==> config.mk <==
export PLATFORM = asap7
export DESIGN_NAME = div4_seq
export DESIGN_NICKNAME = d
export VERILOG_FILES = /design/src/rtl/div4_seq.sv
export SDC_FILE = /design/constraint.sdc
export NUM_CORES = 1
export LEC_CHECK = 0
export BUFFER_PORTS_ARGS = -buffer_cell BUFx2_ASAP7_75t_R
export CELL_PAD_IN_SITES_DETAIL_PLACEMENT = 2
export CELL_PAD_IN_SITES_GLOBAL_PLACEMENT = 2
export CORE_UTILIZATION = 29
export CORNER = BC
export DETAILED_ROUTE_END_ITERATION = 10
export GPL_ROUTABILITY_DRIVEN = 0
export PLACE_DENSITY_LB_ADDON = 0.25
export SLEW_MARGIN = 5
export SYNTH_ARGS = -nofsm -noshare
export SYNTH_HDL_FRONTEND = slang
export SYNTH_SLANG_ARGS = --single-unit
==> constraint.sdc <==
# times in ps, capacitances in fF
create_clock -name clk -period 280 [get_ports clk]
set_input_delay 56 -clock clk [delete_from_list [all_inputs] [get_ports clk]]
set_output_delay 56 -clock clk [all_outputs]
set_load 5 [all_outputs]
==> src/rtl/div4_seq.sv <==
// Multi-cycle restoring unsigned divider, one quotient bit per clock.
// Ports: clk, reset (sync, active-high), start, A/B in; Q/R/busy/done/div_zero out.
module div4_seq #(
    parameter int WIDTH = 4
) (
    input  logic             clk,
    input  logic             reset,
    input  logic             start,
    input  logic [WIDTH-1:0] A,
    input  logic [WIDTH-1:0] B,
    output logic [WIDTH-1:0] Q,
    output logic [WIDTH-1:0] R,
    output logic             busy,
    output logic             done,
    output logic             div_zero
);

    localparam int CW = $clog2(WIDTH + 1);

    typedef enum logic [1:0] {
        IDLE,
        RUN,
        DONE
    } state_t;

    state_t state_q, state_d;

    logic [CW-1:0]    cnt_q, cnt_d;
    logic [WIDTH-1:0] dvd_q, dvd_d;
    logic [WIDTH-1:0] dvs_q, dvs_d;
    logic [WIDTH-1:0] rem_q, rem_d;
    logic [WIDTH-1:0] quo_q, quo_d;
    logic [WIDTH-1:0] q_q, q_d;
    logic [WIDTH-1:0] r_q, r_d;
    logic             busy_q, busy_d;
    logic             done_q, done_d;
    logic             dz_q, dz_d;

    logic [WIDTH-1:0] rem_shift;
    logic [WIDTH:0]   trial;

    always_comb begin
        state_d = state_q;
        cnt_d   = cnt_q;
        dvd_d   = dvd_q;
        dvs_d   = dvs_q;
        rem_d   = rem_q;
        quo_d   = quo_q;
        q_d     = q_q;
        r_d     = r_q;
        busy_d  = busy_q;
        done_d  = 1'b0;
        dz_d    = dz_q;

        // Partial remainder never exceeds WIDTH-1 significant bits before a
        // shift, so dropping its MSB here loses nothing.
        rem_shift = {rem_q[WIDTH-2:0], dvd_q[WIDTH-1]};
        // Extra MSB acts as the borrow: 1 means the trial went negative.
        trial = {1'b0, rem_shift} - {1'b0, dvs_q};

        unique case (state_q)
            IDLE, DONE: begin
                if (start) begin
                    dvd_d   = A;
                    dvs_d   = B;
                    rem_d   = '0;
                    quo_d   = '0;
                    cnt_d   = CW'(WIDTH);
                    state_d = RUN;
                    busy_d  = 1'b1;
                end else begin
                    state_d = IDLE;
                    busy_d  = 1'b0;
                end
            end
            RUN: begin
                dvd_d = {dvd_q[WIDTH-2:0], 1'b0};
                if (!trial[WIDTH]) begin
                    rem_d = trial[WIDTH-1:0];
                    quo_d = {quo_q[WIDTH-2:0], 1'b1};
                end else begin
                    rem_d = rem_shift;
                    quo_d = {quo_q[WIDTH-2:0], 1'b0};
                end
                cnt_d = cnt_q - CW'(1);
                if (cnt_q == CW'(1)) begin
                    state_d = DONE;
                    busy_d  = 1'b0;
                    done_d  = 1'b1;
                    q_d     = quo_d;
                    r_d     = rem_d;
                    dz_d    = (dvs_q == '0);
                end
            end
            default: begin
                state_d = IDLE;
                busy_d  = 1'b0;
            end
        endcase
    end

    always_ff @(posedge clk) begin
        if (reset) begin
            state_q <= IDLE;
            cnt_q   <= '0;
            dvd_q   <= '0;
            dvs_q   <= '0;
            rem_q   <= '0;
            quo_q   <= '0;
            q_q     <= '0;
            r_q     <= '0;
            busy_q  <= 1'b0;
            done_q  <= 1'b0;
            dz_q    <= 1'b0;
        end else begin
            state_q <= state_d;
            cnt_q   <= cnt_d;
            dvd_q   <= dvd_d;
            dvs_q   <= dvs_d;
            rem_q   <= rem_d;
            quo_q   <= quo_d;
            q_q     <= q_d;
            r_q     <= r_d;
            busy_q  <= busy_d;
            done_q  <= done_d;
            dz_q    <= dz_d;
        end
    end

    assign Q        = q_q;
    assign R        = r_q;
    assign busy     = busy_q;
    assign done     = done_q;
    assign div_zero = dz_q;

endmodule

==> results.yml, run 1 <==
worst_setup_path:
  worstPathRequired_ps: 310
  cp_slowest_cell: "DFFHQNx1"
  arrival_ps: 246
  critPathTopFamily: "simple AND/OR/NAND/NOR gates"
  r2r_end: "R[0]"
  worst-path-buf-inv: 0
  critPathCaptureType: "flop"
  critical-path-max-stage-delay_ps: 53
  reg2reg_from: "dvd_q[3]"
  path_cells: "AND2x2, FAx1, MAJx2, MAJx3, AND2x4, AND4x1, OR3x1"
  cp-start-kind: "flop"
  r2r_slack_ps: 64
  cp_num_cells: 7
  criticalPathCategory: "reg -> reg"
  r2r_cells: 7
  path_max_fanout: 8
clock_tree:
  post-cts-setup-buffer-count: 0
  cts_buffers: 5
  root_buffer: "BUFx2"
  cts.clk_slew.worst_paths_ps: 20
  cts-hold-fix-buffers: 0
  cts_sinks: 29
  cts_max_level: 2
  cts_buffer_depth: 2
  cts_tree: "built"
  clk_latency_ps: 37
  cts_resized: 0
synthesis:
  synth.top_cell.area_share_pct: 40.1
  async_flop_share_pct: 0
  yosys_register_bits: 29
  yosys-top-cells-count: "29 x DFFHQNx1, 22 x INVx1, 11 x OA211x2"
  synth_flop_cell: "DFFHQNx1"
  yosys.area.top_type: "DFFHQNx1"
  syn_area_per_cell_um2: 0.126
  synth_most_common_cell: "DFFHQNx1"
  synth.area.top_cells: "DFFHQNx1 40%, OA211x2 6.1%, INVx1 4.6%"
  yosysWarnings: 1
  ys_types: 34
  yosysSeqAreaShare_pct: 40.1
  syn_area_um2: 21.1
  synth_cells: 167
  mappedNetlistNets: 179
grt:
  grt_max_degree: 28
  grt_pass1_vias: 1525
  grt_pass1_wl_um: 743
  grt.overflow.total: 0
  grtUsageTotal_pct: 5.28
place:
  placed_cell_area_um2: 23.7
  dp_slack_ps: 60.5
  portBuffers: 21
  dp_hpwl_um: 332
finish:
  fill_cells: 422
  layout-drive-gt1-share_pct: 42.0
  finalInstanceArea_um2: 24.6
  fin_nets: 199
  syn_to_final_growth_pct: 17.0
  n_antenna_cell: 0
routing:
  drc: 0
  drt.antenna.violating_nets: 0
  drtIter0Drc: 13
  wl_per_cell_um: 1.76
  vias: 1440
  vias_per_cell: 5.76
  dr.pass1.iters: 3
  routed_wl_um: 440
die:
  core_area_um2: 71.0
  start_util_pct: 29.7
  dieArea_um2: 111
  die_w_um: 10.5
  die_h_um: 10.5
  ios: 22
  row_count: 31
power_and_ir_drop:
  p_leak_nw: 15.8
  power_density_mw_per_mm2: 15700
  peakVddDrop_mv: 3.06
worst_hold_path:
  hold_path.class: "in -> reg"
  holdPathStages: 2
  hold_end: "cnt_q[1]"
  min-delay-start: "reset"
timing:
  finalHoldViolCount: 0
  fmax_ghz: 4.63
  post-route-period-util_pct: 77.1
  setup_viol: 0
  drv_slew: 0
  max-slew-margin-rel_pct: 78.5
  rsz0062_at_grt: "no"
  min_period_ps: 216
  finClkSkew_ps: 3.42
  worst_slew_pin_slew_ps: 68.9
  tns_ps: 0
  worst_slack_ps: 64.0
job:
  max_cap_violations: 0
outcome:
  status: "finished clean"
-- routing by layer --
metal  wire (µm)  global-route usage [%]  vias up  part of all wire (%)
M5            14                    1.61        0                   3.2
M7             0                       0        -                     0
M2           189                    11.0      787                    43
M4            22                    2.20       14                   5.0
M3           214                    10.8       39                    49
M1             -                       -      600                     -
M6             0                       0        0                     0
-- worst reg2reg max path, stage by stage, from the launching register on --
cell and delay [ps]:
DFFHQNx1 53, AND2x2 25, FAx1 24, MAJx2 26, MAJx3 29, AND2x4 20, AND4x1 23, OR3x1 12
-- state kept, by name, summed over array words and instances (netlist names) --
register,cells
R,4
Q,4
div_zero,1
cnt_q,3
dvs_q,4
busy,1
rem_q,3
dvd_q,4
done,1
state_q,1
quo_q,3
-- cells by family after synthesis --
| group | synth area share [%] |
|---|---|
| AO/OA/AOI/OAI | 18.2 |
| XOR/XNOR | 0.761 |
| adder cells (fa/ha/maj) | 2.28 |
| buffers and inverters | 9.20 |
| flip-flops | 40.1 |
| AND/OR/NAND/NOR | 29.4 |
-- metrics by stage --
stage | instances | hold WS [ps] | total power, mW | utilization [%]
after CTS | 250 | 34.6 | 0.388 | 34.7
final | 250 | 35.4 | 0.387 | 34.7
after global placement | 242 | 49.1 | 0.259 | 33.4
after global routing | 250 | 34.8 | 0.398 | 34.7
after detailed placement | 242 | 50.4 | 0.260 | 33.4
after floorplan | 167 | 47.6 | 0.250 | -
-- cell usage in the layout, fill, tap and decap left out, types with 4 or more instances in the layout --
cell type / instances
AO21x1: 6
AND3x1: 9
OR2x2: 4
OR3x1: 5
OA21x2: 9
AND4x1: 5
INVx1: 22
INVx2: 4
BUFx2: 27
AND2x2: 10
DFFHQNx1: 29
NAND2x1: 10
AO32x1: 4
OA211x2: 11
NOR2x1: 10
-- how the worst max path moves through the flow --
stage / from / endpoint / slack (ps)
after detailed placement: dvd_q[3] / R[0] / 60
after floorplan: dvd_q[3] / rem_q[0] / 72
after global routing: dvd_q[3] / R[0] / 58
final: dvd_q[3] / R[0] / 64
after CTS: dvd_q[3] / R[0] / 63
after global placement: dvd_q[3] / rem_q[0] / 66
-- cell type report --
cell class / count / area [µm²] / share of cell area [%]
sequential: 29 / 8.46 / 34.3
timing repair buffer: 21 / 1.53 / 6.21
multi-input combinational: 103 / 10.7 / 43.3
tap: 62 / 1.81 / 7.34
clock buffer: 8 / 0.904 / 3.67
inverter: 27 / 1.27 / 5.15
-- power by group --
part | internal, mW | switching, mW
registers | 0.167 | 0.00926
clock network | 0.0765 | 0.0571
logic | 0.0353 | 0.0411
total | 0.279 | 0.108
No activity file was read; power rests on OpenSTA's default activity.
==> run 2: changes to the inputs <==
clock period = 210 ps   (was 280 ps; I/O delays follow)
==> run 2 against run 1 <==
Maximum frequency grew 6.3%. Clock power shrank 4%. Clock skew shrank 0.79 ps.
==> results.yml, run 2 (synthesized netlist as in run 1, its figures left out) <==
power_and_ir_drop:
  internal_power_mw: 0.326
  comb_power_share_pct: 22.8
  switching_power_mw: 0.144
  power_density_mw_per_mm2: 18800
  peakVddDrop_mv: 2.92
  clockPowerShare_pct: 27.3
  switching_share_pct: 30.6
  seq_power_share_pct: 49.9
  p_leak_nw: 16.2
worst_setup_path:
  worst-path-buf-inv: 1
  cp_slowest_cell: "DFFHQNx1"
  critPathCaptureType: "flop"
  r2r_cells: 8
  path_cells: "INVx2, AND2x2, FAx1, MAJx2, MAJx3, AND2x4, AND4x1, OR3x1"
  criticalPathCategory: "reg -> reg"
  arrival_ps: 233
  reg2reg_from: "dvs_q[0]"
  cp-start-kind: "flop"
  path_max_fanout: 8
  r2r_end: "rem_q[0]"
  r2r_slack_ps: 7
  critPathTopFamily: "adder cells"
  worstPathRequired_ps: 239
  critical-path-max-stage-delay_ps: 43
finish:
  multi_input_comb_area_um2: 10.7
  syn_to_final_growth_pct: 18.5
  n_antenna_cell: 0
  layout-drive-gt1-share_pct: 44.1
  seq_area_um2: 8.46
  final_common_cell: "DFFHQNx1"
  layout_common_cells: "29 x DFFHQNx1, 27 x BUFx2, 22 x INVx1"
  fin_nets: 206
  fill_cells: 431
clock_tree:
  cts_sinks: 29
  cts_buffers: 5
  post-cts-setup-buffer-count: 0
  cts_max_level: 2
  clk_latency_ps: 37
  cts_tree: "built"
  cts.clk_slew.worst_paths_ps: 21
  cts-hold-fix-buffers: 0
  cts_resized: 0
  cts_buffer_depth: 2
  root_buffer: "BUFx2"
die:
  die_w_um: 10.5
  dieArea_um2: 111
  die_h_um: 10.5
  core_area_um2: 71.0
  row_count: 31
  ios: 22
  start_util_pct: 29.7
job:
  max_cap_violations: 0
timing:
  setup_viol: 0
  worst_slew_pin_slew_ps: 66.7
  fmax_ghz: 4.92
  finalHoldViolCount: 0
  post-route-period-util_pct: 96.8
  drv_slew: 0
  hold_slack_ps: 19.7
  finClkSkew_ps: 2.63
  max-slew-margin-rel_pct: 79.2
  rsz0062_at_grt: "no"
  tns_ps: 0
  min_period_ps: 203
grt:
  grt.overflow.total: 0
  grt_use_m4_pct: 2.28
  gr-usage-m2_pct: 10.4
  grtUsageTotal_pct: 5.11
  grt_pass1_vias: 1572
  m3_usage_pct: 10.6
  grt_max_degree: 28
  grt_pass1_wl_um: 719
  grt.busiest_layer: "M3"
routing:
  wl_per_cell_um: 1.65
  drc: 0
  drt.antenna.violating_nets: 0
  routed_wl_um: 425
  vias_per_cell: 5.76
  drtIter0Drc: 21
  dr.pass1.iters: 4
  vias: 1480
place:
  portBuffers: 21
  dp_hpwl_um: 329
worst_hold_path:
  min-delay-start: "reset"
  hold_end: "cnt_q[1]"
  hold_path.class: "in -> reg"
  holdPathStages: 2
outcome:
  status: "finished clean"
==> run 2: cell count changes in the layout (fill, tap and decap cells not counted), sizes merged <==
cell / change
BUF: +6
INV: +1
==> run 2: per-stage QoR <==
step / std cells / area (µm²) / power, mW / worst slack [ps] / utilization, %
after floorplan: 167 / 21.1 / 0.333 / 1.99 / -
after global placement: 249 / 24.3 / 0.349 / 7.73 / 34.3
after detailed placement: 249 / 24.3 / 0.351 / 5.20 / 34.3
after CTS: 257 / 25.0 / 0.474 / 7.03 / 35.2
after global routing: 257 / 25.0 / 0.485 / 2.53 / 35.2
final: 257 / 25.0 / 0.470 / 6.72 / 35.2
==> run 2: area by class of cell <==
| cell class | instances | area share [%] |
|---|---|---|
| inverters | 27 | 5.08 |
| well taps | 62 | 7.24 |
| flip-flops and latches | 29 | 33.9 |
| clock inverters | 1 | 0.292 |
| multi-input cells | 103 | 42.7 |
| repair buffers | 28 | 8.58 |
| clock buffers | 7 | 2.22 |
==> run 2: per-layer routing <==
metal	wire (µm)	part of all wire, %
M2	171	40
M3	213	50
M4	27	6.4
M5	12	2.8
M6	0	0
M7	0	0
==> run 2: worst register-to-register path: stages, from the launching register on <==
cell      delay (ps)
DFFHQNx1          43
INVx2              7
AND2x2            15
FAx1              23
MAJx2             25
MAJx3             29
AND2x4            19
AND4x1            22
OR3x1             12
==> run 2: power by group through the flow <==
| stage | registers (mW) | logic [mW] | clock network (mW) |
|---|---|---|---|
| after floorplan | 0.242 | 0.0907 | 0 |
| after global placement | 0.242 | 0.107 | 0 |
| after detailed placement | 0.243 | 0.108 | 0 |
| after CTS | 0.234 | 0.108 | 0.131 |
| after global routing | 0.235 | 0.112 | 0.137 |
| final | 0.234 | 0.107 | 0.128 |
==> run 2: worst max-delay path by stage <==
stage	startpoint	end	cells past startpoint
after global placement	dvs_q[0]	R[0]	8
final	dvs_q[0]	rem_q[0]	8
after global routing	dvs_q[0]	rem_q[0]	8
after CTS	dvs_q[0]	rem_q[0]	8
after detailed placement	dvs_q[0]	rem_q[0]	8
after floorplan	dvd_q[3]	rem_q[0]	7
==> run 3: changes to the inputs <==
BUFFER_PORTS_ARGS = unset   (was -buffer_cell BUFx2_ASAP7_75t_R)
DONT_BUFFER_PORTS = 1   (was unset)
==> run 3 against run 2 <==
Cell count shrank 8.2%. Worst hold slack lost 8.8 ps. Maximum frequency about the same. Design area fell by 6.2%. First-iteration DRC count down 43%. Total power decreased by 1.6%. Flip-flop and latch count unchanged. Critical path depth unchanged. Die area did not move. Non-clock buffer count down 21. Core utilization fell by 2.2 points. Critical path type unchanged. Critical endpoint unchanged.
==> results.yml, run 3 (synthesized netlist as in run 1, its figures left out) <==
routing:
  dr_wl_m4_um: 23
  dr.pass1.iters: 2
  routed_wl_um: 432
  vias_per_cell: 6.11
  drt.antenna.violating_nets: 0
  wl_m3_um: 201
  vias: 1441
  m2_length_um: 192
  drtIter0Drc: 12
  drc: 0
  wl_per_cell_um: 1.83
timing:
  drv_slew: 0
  max-slew-margin-rel_pct: 79.5
  tns_ps: 0
  worst_slew_pin_slew_ps: 65.5
  fmax_ghz: 4.92
  post-route-period-util_pct: 96.7
  rsz0062_at_grt: "no"
  worst_slack_ps: 6.89
  setup_viol: 0
  min_period_ps: 203
  finalHoldViolCount: 0
  finClkSkew_ps: 3.56
worst_setup_path:
  criticalPathCategory: "reg -> reg"
  worstPathRequired_ps: 240
  r2r_slack_ps: 7
  path_cells: "INVx2, AND2x2, FAx1, MAJx2, MAJx3, AND2x4, AND4x1, OR3x1"
  worst-path-buf-inv: 1
  critPathCaptureType: "flop"
  critical-path-max-stage-delay_ps: 43
  cp_slowest_cell: "DFFHQNx1"
  critPathTopFamily: "adder cells"
  cp-start-kind: "flop"
  path_max_fanout: 8
  arrival_ps: 233
finish:
  fill_cells: 401
  fin_cells: 236
  layout-drive-gt1-share_pct: 37.4
  syn_to_final_growth_pct: 11.2
  fin_nets: 185
  n_antenna_cell: 0
  layout_common_cells: "29 x DFFHQNx1, 22 x INVx1, 11 x OA211x2"
  final_common_cell: "DFFHQNx1"
clock_tree:
  cts.clk_slew.worst_paths_ps: 21
  cts_sinks: 29
  root_buffer: "BUFx2"
  clk_latency_ps: 38
  cts_tree: "built"
  cts_max_level: 2
  post-cts-setup-buffer-count: 0
  cts_buffer_depth: 2
  cts_resized: 0
  cts-hold-fix-buffers: 1
  cts_buffers: 5
grt:
  grt.overflow.total: 0
  grt_max_degree: 28
  grtUsageTotal_pct: 5.12
  grt_pass1_vias: 1432
  grt_pass1_wl_um: 711
place:
  dp.cells: 227
  portBuffers: 0
  dp_hpwl_um: 324
  dp_slack_ps: 4.67
power_and_ir_drop:
  p_leak_nw: 15.0
  power_density_mw_per_mm2: 19700
  power_mw: 0.462
  peakVddDrop_mv: 2.92
job:
  max_cap_violations: 0
die:
  ios: 22
  row_count: 31
  core_area_um2: 71.0
  start_util_pct: 29.7
  die_w_um: 10.5
  dieArea_um2: 111
  die_h_um: 10.5
outcome:
  status: "finished clean"
worst_hold_path:
  hold_path.class: "in -> reg"
## run 3: layout make-up
type / count / area [µm²] / share of cell area, %
sequential: 29 / 8.46 / 36.1
tap: 62 / 1.81 / 7.72
clock buffer: 7 / 0.554 / 2.36
multi-input combinational: 103 / 10.7 / 45.6
inverter: 27 / 1.27 / 5.41
clock inverter: 1 / 0.0729 / 0.311
timing repair buffer: 7 / 0.598 / 2.55
## run 3: power by group
group | internal [mW] | switching (mW)
logic | 0.0453 | 0.0541
clock network | 0.0519 | 0.0765
registers | 0.223 | 0.0111
total | 0.320 | 0.142
## run 3: final timing paths
check,to,from,depth (start not counted)
max reg2reg,rem_q[0],dvs_q[0],8
min,cnt_q[1],reset,2
min reg2reg,cnt_q[1],cnt_q[1],2
max,rem_q[0],dvs_q[0],8
## run 3: through the flow
step	utilization (%)	hold WS [ps]	area, µm²
final	33.0	10.8	23.4
after global routing	33.0	7.82	23.4
after CTS	33.0	9.30	23.4
after detailed placement	32.0	37.8	22.7
after global placement	32.0	37.5	22.7
after floorplan	-	47.6	21.1
## run 3: layer usage
metal / track usage [%] / up-vias / part of all wire, %
M1: - / 572 / -
M2: 11.2 / 818 / 44
M3: 9.72 / 35 / 47
M4: 2.35 / 16 / 5.3
M5: 1.76 / 0 / 3.5
M6: 0 / 0 / 0
M7: 0 / - / 0
## run 3: worst register-to-register path, stage by stage (launching register included)
cell	delay, ps
DFFHQNx1	43
INVx2	7
AND2x2	15
FAx1	24
MAJx2	26
MAJx3	29
AND2x4	19
AND4x1	22
OR3x1	12
